## src/rtl/pq_sched_ctrl.sv

```systemverilog
// ---------------------------------------------------------------------------
// pq_sched_ctrl
//
// Issue controller for the event priority-queue heap. It arbitrates enqueue
// requests from NREQ event-processing cores in round-robin order and serves a
// single dequeue consumer. It enforces the heap's full/empty limits and the
// heap's post-operation hold-off. Each cycle it drives at most one heap strobe,
// and it returns every dequeued minimum on a registered output.
//
// Optional feature macro: PQ_SCHED_HWM_EN
//   defined   - hwm holds the largest heap_count seen since the last reset.
//   undefined - hwm is tied to 0 and no register is built.
//
// Ports:
//   CLK         in   1        clock; all logic runs on posedge
//   rst_n       in   1        asynchronous active-low reset
//   enq_req     in   NREQ     per-requester enqueue valid, held until acked
//   enq_data    in   NREQ*DW  requester i data at [i*DW +: DW]
//   enq_ack     out  NREQ     one-hot grant, combinational
//   deq_req     in   1        consumer dequeue request, held until acked
//   deq_ack     out  1        dequeue issue, combinational
//   deq_valid   out  1        registered one-cycle pulse after deq_ack
//   deq_data    out  DW       registered dequeued value (held between pulses)
//   heap_enq    out  1        heap insert strobe
//   heap_deq    out  1        heap extract-min strobe
//   heap_data   out  DW       heap insert data, 0 when not enqueuing
//   heap_out    in   DW       heap root (current minimum)
//   heap_count  in   CW       heap occupancy
//   full        out  1        heap_count == CAP
//   empty       out  1        heap_count == 0
//   hwm         out  CW       occupancy high-water mark
// ---------------------------------------------------------------------------
module pq_sched_ctrl #(
    parameter int NREQ    = 4,
    parameter int DW      = 16,
    parameter int CW      = 5,
    parameter int CAP     = 31,
    parameter int DEQ_GAP = 2
) (
    input  logic              CLK,
    input  logic              rst_n,
    input  logic [NREQ-1:0]   enq_req,
    input  logic [NREQ*DW-1:0] enq_data,
    output logic [NREQ-1:0]   enq_ack,
    input  logic              deq_req,
    output logic              deq_ack,
    output logic              deq_valid,
    output logic [DW-1:0]     deq_data,
    output logic              heap_enq,
    output logic              heap_deq,
    output logic [DW-1:0]     heap_data,
    input  logic [DW-1:0]     heap_out,
    input  logic [CW-1:0]     heap_count,
    output logic              full,
    output logic              empty,
    output logic [CW-1:0]     hwm
);

    localparam int unsigned NR = NREQ;
    localparam int          RW = (NREQ > 1) ? $clog2(NREQ) : 1;
    localparam logic [1:0]  GAP_INIT = 2'(DEQ_GAP - 1);
    localparam logic [NREQ-1:0] ONE_HOT0 = NREQ'(1);

    typedef enum logic [1:0] {
        READY = 2'd0,
        ECOOL = 2'd1,
        DCOOL = 2'd2
    } state_t;

    state_t          state;
    logic [1:0]      gap_cnt;
    logic [RW-1:0]   rr;

    logic            grant_vld;
    logic [RW-1:0]   grant_idx;
    logic [DW-1:0]   grant_data;
    logic            deq_issue;
    logic            enq_issue;
    logic [RW-1:0]   rr_next;

    // Occupancy limits come straight from the heap's registered count.
    assign full  = (heap_count == CW'(CAP));
    assign empty = (heap_count == '0);

    // Round-robin search: first requester at or after rr, wrapping.
    always_comb begin
        int unsigned idx;
        grant_vld  = 1'b0;
        grant_idx  = '0;
        grant_data = '0;
        idx        = 0;
        for (int unsigned k = 0; k < NR; k++) begin
            idx = (int'(rr) + k) % NR;
            if (!grant_vld && enq_req[idx]) begin
                grant_vld  = 1'b1;
                grant_idx  = RW'(idx);
                grant_data = enq_data[idx*DW +: DW];
            end
        end
    end

    // Dequeue has priority; it may only go from READY.
    assign deq_issue = deq_req && !empty && (state == READY);
    assign enq_issue = grant_vld && !full && !deq_issue &&
                       ((state == READY) || (state == ECOOL));

    assign deq_ack   = deq_issue;
    assign heap_deq  = deq_issue;
    assign heap_enq  = enq_issue;
    assign enq_ack   = enq_issue ? (ONE_HOT0 << grant_idx) : '0;
    assign heap_data = enq_issue ? grant_data : '0;

    assign rr_next = (int'(grant_idx) == NREQ - 1) ? '0 : grant_idx + RW'(1);

    always_ff @(posedge CLK or negedge rst_n) begin
        if (!rst_n) begin
            state     <= READY;
            gap_cnt   <= '0;
            rr        <= '0;
            deq_valid <= 1'b0;
            deq_data  <= '0;
        end else begin
            deq_valid <= deq_issue;
            if (deq_issue) begin
                deq_data <= heap_out;
            end
            if (enq_issue) begin
                rr <= rr_next;
            end
            unique case (state)
                READY: begin
                    if (deq_issue) begin
                        state   <= DCOOL;
                        gap_cnt <= GAP_INIT;
                    end else if (enq_issue) begin
                        state <= ECOOL;
                    end
                end
                ECOOL: begin
                    if (!enq_issue) begin
                        state <= READY;
                    end
                end
                DCOOL: begin
                    if (gap_cnt == '0) begin
                        state <= READY;
                    end else begin
                        gap_cnt <= gap_cnt - 2'd1;
                    end
                end
                default: begin
                    state   <= READY;
                    gap_cnt <= '0;
                end
            endcase
        end
    end

`ifdef PQ_SCHED_HWM_EN
    logic [CW-1:0] hwm_q;

    always_ff @(posedge CLK or negedge rst_n) begin
        if (!rst_n) begin
            hwm_q <= '0;
        end else if (heap_count > hwm_q) begin
            hwm_q <= heap_count;
        end
    end

    assign hwm = hwm_q;
`else
    assign hwm = '0;
`endif

endmodule

```

## config.mk

```make
export PLATFORM = ihp-sg13g2
export DESIGN_NAME = pq_sched_ctrl
export DESIGN_NICKNAME = d
export VERILOG_FILES = /design/src/rtl/pq_sched_ctrl.sv
export SDC_FILE = /design/constraint.sdc
export NUM_CORES = 1
export LEC_CHECK = 0
export ABC_AREA = 1
export BUFFER_PORTS_ARGS = -buffer_cell sg13g2_buf_2
export CORE_UTILIZATION = 40
export DETAILED_ROUTE_END_ITERATION = 12
export PLACE_DENSITY_LB_ADDON = 0.05
export SYNTH_ARGS = -nofsm -noshare
export SYNTH_HDL_FRONTEND = slang
export SYNTH_SLANG_ARGS = --single-unit
```

## constraint.sdc

```tcl
create_clock -name CLK -period 1.2 [get_ports CLK]
set_input_delay 0.18 -clock CLK [delete_from_list [all_inputs] [get_ports CLK]]
set_output_delay 0.18 -clock CLK [all_outputs]
set_load 0.01 [all_outputs]
```

==> flow_summary_export.csv, run 1 <==
group,metric,value,unit
outcome,violations,"negative setup slack",
clock_tree,clk_pin_slew,50,ps
yosys,synth_cells,441,
power,power,7.90,mW
final_layout,n_antenna_cell,0,
min_path,holdCritPathClass,"input pin to register",
route,antenna_left,0,
grt,grt_max_degree,9,
die,die_w,147,µm
route,viasPerCell,5.00,
final_layout,layout-drive-gt1-share,0.421,
timing,min_period,1700,ps
timing,setup_viol_count_final,24,
clock_tree,cts_max_path_buffers,2,
worst_setup_path,worstPathRequired,1020,ps
route,wirelength,13800,µm
timing,tightest_slew,213,ps
route,metal4_length,217,µm
yosys,ys_top_cells_by_area,"dfrbpq_1 22%, nand2_1 13%, a21oi_1 9.9%, nand2_2 7.6%, o21ai_1 6.8%",
grt,grt_pass1_wl,21000,µm
timing,drv_fanout,0,
die,die-area,21700,µm²
route,via_count,3299,
die,start_util,0.412,
grt,grtUsageTotal,0.0827,
die,pin_count,139,
route,drt_iter0_markers,151,
worst_setup_path,regToRegSetupSlack,-250,ps
yosys,ys.flop_type,"dfrbpq_1",
route,routedWlPerCell,20.9,µm
grt,grt_pass1_vias,3350,
die,die_y,147,µm
yosys,syn_area_per_cell,11.4,µm²
final_layout,layout.nets,751,
timing,fin_skew,3.70,ps
die,core_area,12300,µm²
timing,slew_violations,0,
final_layout,fin_area,7190,µm²
die,tap_cells,0,
yosys,ys_warn_count,1,
timing,holdWs,175,ps
final_layout,nFillCells,779,
yosys,yosys_register_bits,23,
yosys,yosys.area.top_type,"dfrbpq_1",
final_layout,syn2layout_area_growth,42.4,%
timing,tns,-10280,ps
clock_tree,numCtsBuffers,5,
grt,antenna_found_initial,0,
clock_tree,htree_levels,2,
yosys,synth_area,5050,µm²
clock_tree,cts.sinks,23,
route,first_pass_iters,4,
clock_tree,clockRootBuffer,"buf_4",
yosys,ys_seq_area_frac,0.223,
placed_design,hpwlAfterDp,11400,µm
timing,rsz0062_at_grt,"yes",
timing,max_freq,589,MHz
timing,period_share,1.42,
die,num_rows,29,
worst_setup_path,arrival,1520,ps
power,power_density,1100,nW/µm²
worst_setup_path,cp-end-kind,"output port",
timing,final.setup.worst_slack,-499,ps
placed_design,gp_congestion,0.535,
route,dr_wl_metal3,5990,µm
power,peakVddDrop,14.0,mV
yosys,synth_cell_types,28,
grt,overflow,0,
clock_tree,hold_buffers,0,
route,wl_metal2,7580,µm
clock_tree,clk_latency,190,ps
worst_setup_path,startpoint_type,"register",
worst_setup_path,worstSetupPathType,"register to output port",
timing,worst_slew_margin_rel,0.915,
placed_design,pre_cts_ws,-288,ps
timing,hold_viol,0,
outcome,status,"finished, violations left",
clock_tree,cts_tree,"done",
worst_setup_path,crit_fanout,5,
placed_design,dpl_cell_area,6680,µm²
power,leakage,354,nW
flow_run,cap_violations,0,
yosys,synth_top_area_frac,0.223,
route,drcViolationCount,0,
placed_design,portBuffers,133,
Yosys cell counts (3+ instances only):
library cell / n
nand2_1: 87
a21oi_1: 55
o21ai_1: 38
nand2_2: 35
inv_1: 33
nor2b_1: 33
dfrbpq_1: 23
nor2_1: 21
nor2_2: 20
buf_1: 19
nand2b_1: 17
mux2_1: 16
a21oi_2: 10
nand3_1: 8
buf_8: 6
buf_2: 4
buf_4: 3
nand4_1: 3
registers in the layout, indices dropped and copies added, names as in the netlist:
register,cells
gap_cnt,2
state,2
deq_data,16
deq_valid,1
rr,2
through the flow:
stage | std cells | util
after global routing | 660 | 0.586
final | 660 | 0.586
after CTS | 656 | 0.569
after floorplan | 445 | -
after global placement | 637 | 0.545
after detailed placement | 637 | 0.545
cell type report:
type | count | area [µm²] | share of cell area
clock buffer | 7 | 87.1 | 0.0121
clock inverter | 1 | 5.44 | 0.000757
inverter | 35 | 212 | 0.0295
multi-input combinational | 349 | 3430 | 0.477
sequential | 23 | 1130 | 0.158
tie | 5 | 36.3 | 0.00505
timing repair buffer | 240 | 2280 | 0.318
kinds of logic (layout without fill, tap and decap cells):
kind of cell	count (synthesis)	after routing	synth area share
other	1	5	0.00144
muxes	16	16	0.0575
AOI/OAI and AO/OA	104	104	0.198
and+or+nand+nor	227	227	0.392
buffers and inverters	68	283	0.122
xor gates and xnor gates	2	2	0.00575
DFF	23	23	0.223
layer usage:
layer   GRT usage  up-vias  share of wire
Metal1          -     1857              -
Metal2      0.211     1398           0.55
Metal3      0.130       44           0.43
Metal4          0        0          0.016
Metal5          0        -              0
cell usage in the layout, fill, tap and decap left out:
master / synthesis / layout
buf_2: 4 / 148
buf_1: 19 / 74
nand2_1: 87 / 71
nand2_2: 35 / 51
a21oi_1: 55 / 46
o21ai_1: 38 / 38
nor2b_1: 33 / 33
inv_1: 33 / 32
nor2_2: 20 / 27
dfrbpq_1: 23 / 20
a21oi_2: 10 / 19
nand2b_1: 17 / 17
mux2_1: 16 / 16
nor2_1: 21 / 14
buf_8: 6 / 14
buf_4: 3 / 11
nand3_1: 8 / 8
tielo: 1 / 5
nand4_1: 3 / 3
dfrbpq_2: 0 / 3
inv_2: 0 / 2
nand3b_1: 1 / 1
nor3_1: 1 / 1
inv_8: 1 / 1
xor2_1: 1 / 1
xnor2_1: 1 / 1
inv_4: 1 / 1
nor3_2: 1 / 1
a22oi_1: 1 / 1
where the power goes:
part | internal (mW) | total, mW | switching (mW)
clock network | 0.175 | 0.342 | 0.167
registers | 1.55 | 1.71 | 0.160
logic | 2.78 | 5.85 | 3.06
final timing paths:
path	start	cells after the start	endpoint
setup / recovery	rr[0]$_DFFE_PN0P_	13	heap_data[15]
hold / removal	heap_out[0]	2	deq_data[0]$_DFFE_PN0P_
max in group asynchronous	rst_n	2	deq_data[15]$_DFFE_PN0P_
hold reg to reg	deq_data[8]$_DFFE_PN0P_	1	deq_data[8]$_DFFE_PN0P_
setup reg to reg	rr[0]$_DFFE_PN0P_	11	rr[1]$_DFFE_PN0P_
min in group asynchronous	rst_n	1	deq_data[14]$_DFFE_PN0P_
worst max-delay path, stage by stage (launching register included):
cell and delay (ps):
dfrbpq_2 260, buf_2 110, xnor2_1 160, nor2_2 90, buf_2 90, nand3_1 50
nand2_2 100, buf_2 110, buf_8 80, nand2_2 30, nand2_2 50, nor2_2 70
a21oi_2 60, buf_2 90
what timing repair did:
item                       CTS  global route
setup buffers               13             9
gates resized for setup     23            41
pin swaps                   30            30
setup endpoints to repair   27            27
(Power assumes the default switching activity.)
==> run 2, diff against run 1 <==
Settings changed: CORE_MARGIN set to 30, CTS_BUF_LIST set to sg13g2_buf_2.
Clock period 1.2 ns to 1.74 ns, I/O delays scaled along.
==> run 2 against run 1 <==
  * The run now ends clean
  * Cell area fell by 7.3%
  * Die area up 37%
  * Global-route usage shrank 1.7 points
  * Sequential power down 32%
  * Wire length grew 9.1%
  * Non-clock buffer count down 41
  * Power shrank 37%
  * Critical path depth fell by 1
  * Setup slack better by 500 ps
  * Cell count down 6.5%
  * First-iteration DRC count grew 8.6%
==> flow_summary_export.csv, run 2 (synthesis results as in run 1) <==
group,metric,value,unit
power,sw_frac_of_total,0.449,
timing,rsz0062_at_grt,"yes",
timing,tightest_slew,236,ps
power,peakVddDrop,15.5,mV
timing,fin_skew,4.04,ps
worst_setup_path,worstSetupPathType,"register to output port",
timing,drv_fanout,0,
placed_design,portBuffers,133,
power,power_density,745,nW/µm²
placed_design,dpl_cell_area,6260,µm²
timing,hold_viol,0,
final_layout,layout_common_cells,"148 x buf_2, 76 x nand2_1, 50 x a21oi_1",
placed_design,gp_congestion,0.552,
worst_setup_path,crit_fanout,8,
timing,setup_viol_count_final,0,
route,viasPerCell,5.21,
final_layout,syn2layout_area_growth,32.1,%
clock_tree,cts.sinks,23,
final_layout,largest_reg_flops,16,
outcome,status,"finished clean",
clock_tree,clk_latency,200,ps
die,die-area,29700,µm²
clock_tree,hold_buffers,0,
die,die_y,172,µm
final_layout,regMostFlops,"deq_data",
route,first_pass_iters,5,
worst_setup_path,r2r_start,"rr[0]$_DFFE_PN0P_",
worst_setup_path,slowest_delay,220,ps
final_layout,layout-drive-gt1-share,0.410,
grt,grt_pass1_vias,3237,
min_path,holdCritPathClass,"input pin to asynchronous set/reset pin",
final_layout,layout.nets,710,
worst_setup_path,worstPathRequired,1480,ps
die,tap_cells,0,
grt,grt_max_degree,9,
worst_setup_path,startpoint_type,"register",
timing,max_freq,576,MHz
clock_tree,cts_max_path_buffers,2,
timing,worst_slew_margin_rel,0.906,
route,via_count,3213,
final_layout,layout.cells.most_common,"buf_2",
die,core_area,12300,µm²
placed_design,hpwlAfterDp,12900,µm
die,die_w,172,µm
worst_setup_path,arrival,1470,ps
grt,grtUsageTotal,0.0657,
worst_setup_path,r2r_cells,13,
route,routedWlPerCell,24.4,µm
timing,min_period,1740,ps
route,drt_iter0_markers,164,
grt,overflow,0,
clock_tree,numCtsBuffers,5,
power,clock_power_share,0.033,
die,pin_count,139,
final_layout,n_antenna_cell,0,
clock_tree,cts_tree,"done",
grt,grt_pass1_wl,21900,µm
placed_design,pre_cts_ws,110,ps
worst_setup_path,crit_chain,"buf_8 > buf_2 > nor2_2 > nor2_2 > nor2_2 > nor2_2 > nand3_1 > nand2_2 > buf_8 > nand2_1 > a21oi_2 > buf_2",
clock_tree,htree_levels,2,
clock_tree,clk_pin_slew,60,ps
timing,slew_violations,0,
clock_tree,clockRootBuffer,"buf_2",
power,switchingPower,2.23,mW
power,comb_power_share,0.733,
worst_setup_path,cpMostUsedCell,"nor2_2",
route,drcViolationCount,0,
flow_run,cap_violations,0,
final_layout,fin_area,6660,µm²
worst_setup_path,regToRegSetupSlack,390,ps
grt,antenna_found_initial,0,
power,intPower,2.74,mW
power,p_seq_frac,0.234,
timing,period_share,0.997,
worst_setup_path,worstReg2RegEnd,"rr[1]$_DFFE_PN0P_",
timing,tns,0,ps
worst_setup_path,cp-end-kind,"output port",
die,num_rows,29,
timing,final.setup.worst_slack,4.43,ps
power,leakage,382,nW
route,wirelength,15000,µm
worst_setup_path,crit_slowest_cell,"dfrbpq_2",
die,start_util,0.412,
route,antenna_left,0,
==> run 2: cell count changes in the layout (fill, tap and decap cells not counted), sizes merged <==
cell,change
buf,-43
==> run 2: power groups by stage <==
stage / Sequential, mW / Clock [mW] / Combinational (mW)
floorplan: 1.19 / 0 / 2.27
global placement: 1.16 / 0 / 3.27
detailed placement: 1.17 / 0 / 3.28
CTS: 1.16 / 0.168 / 3.44
global route: 1.18 / 0.192 / 4.02
finish: 1.16 / 0.163 / 3.64
==> run 2: cell type report <==
type / count / area [µm²]
multi-input combinational: 349 / 3380
inverter: 35 / 210
clock inverter: 1 / 5.44
clock buffer: 5 / 45.4
fill: 787 / 5600
tie: 5 / 36.3
timing repair buffer: 199 / 1850
sequential: 23 / 1130
==> run 2: routing by layer <==
metal   up-vias  GRT usage  wire, µm
Metal1     1768          -         -
Metal2     1398      0.168      8320
Metal3       47      0.102      6470
Metal4        0          0       248
Metal5        -          0         0
==> run 2: metrics by stage <==
stage          power [mW]  cells   util  hold slack (ps)
5_1_grt              5.40    617  0.544              220
6_report             4.97    617  0.544              249
4_1_cts              4.77    607  0.527              242
3_5_place_dp         4.45    590  0.511              304
3_3_place_gp         4.43    590  0.511              303
2_1_floorplan        3.46    445      -              287
==> run 2: worst max-delay path: cells and delay by family (launching register included) <==
| kind | cells | cell delay [ps] |
|---|---|---|
| buffers and inverters | 4 | 380 |
| AOI/OAI and AO/OA | 1 | 80 |
| and+or+nand+nor | 7 | 610 |
| DFF | 1 | 220 |
==> run 2: how the worst max path moves through the flow <==
| stage | startpoint | end | slack (ps) | cells after the start |
|---|---|---|---|---|
| 2_1_floorplan | rr[0]$_DFFE_PN0P_ | heap_data[10] | 400 | 14 |
| 3_3_place_gp | rr[0]$_DFFE_PN0P_ | heap_data[7] | 150 | 12 |
| 3_5_place_dp | rr[0]$_DFFE_PN0P_ | heap_data[2] | 110 | 12 |
| 4_1_cts | rr[0]$_DFFE_PN0P_ | heap_data[10] | 1 | 13 |
| 5_1_grt | rr[0]$_DFFE_PN0P_ | heap_data[7] | -150 | 10 |
| 6_report | rr[0]$_DFFE_PN0P_ | heap_data[7] | 4 | 12 |
==> run 2: what timing repair did <==
item | CTS | global route
setup buffers | 11 | 11
pin swaps | 8 | 22
setup endpoints to repair | 18 | 20
resized for setup | 13 | 32
==> run 3, diff against run 2 <==
Settings changed: ABC_AREA 1 to 0.
==> run 3 against run 2 <==
  * Power fell by 24%
  * Via count shrank 12%
  * Worst hold slack got worse by 2.2 ps
  * Sequential cell count did not move
  * Largest cell class unchanged
  * Critical endpoint is now heap_data[14]
  * Sequential share of layout area grew 1.7 points
  * Clock power increased by 4%
  * Sequential power is essentially flat
  * Largest power group unchanged
==> flow_summary_export.csv, run 3 <==
group,metric,value,unit
clock_tree,clk_latency,200,ps
clock_tree,cts.sinks,23,
die,start_util,0.412,
timing,fin_skew,2.51,ps
clock_tree,cts_max_path_buffers,2,
yosys,yosys_register_bits,23,
worst_setup_path,worstSetupPathType,"register to output port",
power,power_density,620,nW/µm²
die,die-area,27000,µm²
timing,rsz0062_at_grt,"yes",
yosys,ys.flop_type,"dfrbpq_1",
clock_tree,numCtsBuffers,5,
yosys,ys_warn_count,1,
die,tap_cells,0,
placed_design,pre_cts_ws,104,ps
route,viasPerCell,5.69,
final_layout,nFillCells,644,
yosys,synth_cells,324,
yosys,synth_area,4350,µm²
clock_tree,hold_buffers,0,
placed_design,hpwlAfterDp,12200,µm
grt,overflow,0,
route,drcViolationCount,0,
die,die_y,164,µm
route,antenna_left,0,
final_layout,regMostFlops,"deq_data",
final_layout,n_antenna_cell,0,
worst_setup_path,crit_fanout,8,
route,drt_iter0_markers,108,
outcome,status,"finished clean",
grt,grt_max_degree,9,
final_layout,layout.nets,591,
yosys,syn_area_per_cell,13.4,µm²
final_layout,layout.cells.most_common,"buf_2",
clock_tree,clk_pin_slew,70,ps
min_path,holdCritPathClass,"input pin to register",
worst_setup_path,startpoint_type,"register",
yosys,ys_top_cells_by_count,"50 x a21oi_1, 50 x mux2_1, 39 x nor2_1",
timing,drv_fanout,0,
route,wirelength,14200,µm
grt,grt_pass1_vias,2950,
placed_design,portBuffers,133,
final_layout,layout_common_cells,"150 x buf_2, 50 x mux2_1, 49 x a21oi_1",
worst_setup_path,cp-end-kind,"output port",
worst_setup_path,regToRegSetupSlack,500,ps
clock_tree,cts_tree,"done",
power,leakage,316,nW
final_layout,fin_area,6050,µm²
timing,worst_slew_margin_rel,0.867,
timing,final.setup.worst_slack,82.7,ps
timing,period_share,0.952,
power,power,3.75,mW
die,die_w,164,µm
timing,tightest_slew,332,ps
final_layout,largest_reg_flops,16,
timing,min_period,1660,ps
route,first_pass_iters,5,
route,routedWlPerCell,28.6,µm
placed_design,dpl_cell_area,5780,µm²
timing,slew_violations,0,
grt,antenna_found_initial,0,
timing,setup_viol_count_final,0,
route,via_count,2836,
final_layout,layout-drive-gt1-share,0.343,
timing,hold_viol,0,
yosys,synth_top_area_frac,0.259,
power,peakVddDrop,5.21,mV
die,core_area,10600,µm²
grt,grtUsageTotal,0.0687,
die,num_rows,27,
timing,max_freq,603,MHz
clock_tree,clockRootBuffer,"buf_2",
final_layout,syn2layout_area_growth,39.0,%
yosys,ys_seq_area_frac,0.259,
grt,grt_pass1_wl,20400,µm
yosys,yosys.area.top_type,"dfrbpq_1",
worst_setup_path,worstPathRequired,1480,ps
worst_setup_path,arrival,1400,ps
yosys,ys_top_cells_by_area,"dfrbpq_1 26%, mux2_1 21%, a21oi_1 10%, and2_1 7.5%, nor2_1 6.5%",
die,pin_count,139,
clock_tree,htree_levels,2,
placed_design,gp_congestion,0.601,
yosys,synth_cell_types,29,
flow_run,cap_violations,0,
run 3: cell type report:
cell class / count / area, µm² / share of cell area
tie cells: 5 / 36.3 / 0.00600
flip-flops and latches: 23 / 1130 / 0.187
clock buffers: 5 / 45.4 / 0.00750
repair buffers: 203 / 1920 / 0.317
clock inverters: 1 / 5.44 / 0.000900
multi-input cells: 253 / 2870 / 0.474
inverters: 8 / 47.2 / 0.00780
run 3: critical path: stages, from the launching register on:
cell and delay, ps:
dfrbpq_1 240, buf_2 130, and3_1 90, or4_1 270
buf_8 120, buf_1 70, a22oi_1 90, a21oi_1 80
buf_2 100
run 3: timing repair:
action	in CTS	in global routing
pin swaps	2	11
endpoints found under the setup margin	15	17
resized for setup	6	18
setup buffers	3	13
endpoints found under the hold margin	0	0
run 3: worst paths after layout:
kind,startpoint,to,depth (start not counted)
min in group asynchronous,rst_n,deq_data[13]$_DFFE_PN0P_,1
max in group asynchronous,rst_n,deq_data[5]$_DFFE_PN0P_,2
setup / recovery,rr[1]$_DFFE_PN0P_,heap_data[14],8
setup reg to reg,rr[1]$_DFFE_PN0P_,rr[1]$_DFFE_PN0P_,7
hold reg to reg,gap_cnt[1]$_DFFE_PN0P_,gap_cnt[1]$_DFFE_PN0P_,1
hold / removal,heap_out[4],deq_data[4]$_DFFE_PN0P_,2
run 3: power by group:
group	switching, mW	internal (mW)	total, mW
combinational	1.16	1.27	2.43
clock	0.110	0.0593	0.169
sequential	0.110	1.04	1.15
run 3: routing by layer:
metal   GRT usage  up-vias  routed length [µm]
Metal2      0.164     1272                7420
Metal4          0        2                 110
Metal3      0.116       42                6690
Metal5          0        -                   7
Metal1          -     1520                   -
run 3: cell families (layout without fill, tap and decap cells):
kind of cell / Yosys count / count (layout) / synth area share
simple gates: 104 / 104 / 0.210
xor+xnor: 1 / 1 / 0.00333
mux: 50 / 50 / 0.208
compound gates: 98 / 98 / 0.234
buf+inv: 47 / 217 / 0.0838
flops: 23 / 23 / 0.259
other cells: 1 / 5 / 0.00167
run 3: metrics by stage:
stage          std cells  utilization  TNS (ps)  hold WS, ps
2_1_floorplan        328            -         0          266
3_3_place_gp         477        0.546         0          284
4_1_cts              486        0.556         0          232
6_report             498        0.572         0          247
3_5_place_dp         477        0.546         0          284
5_1_grt              498        0.572      -318          213
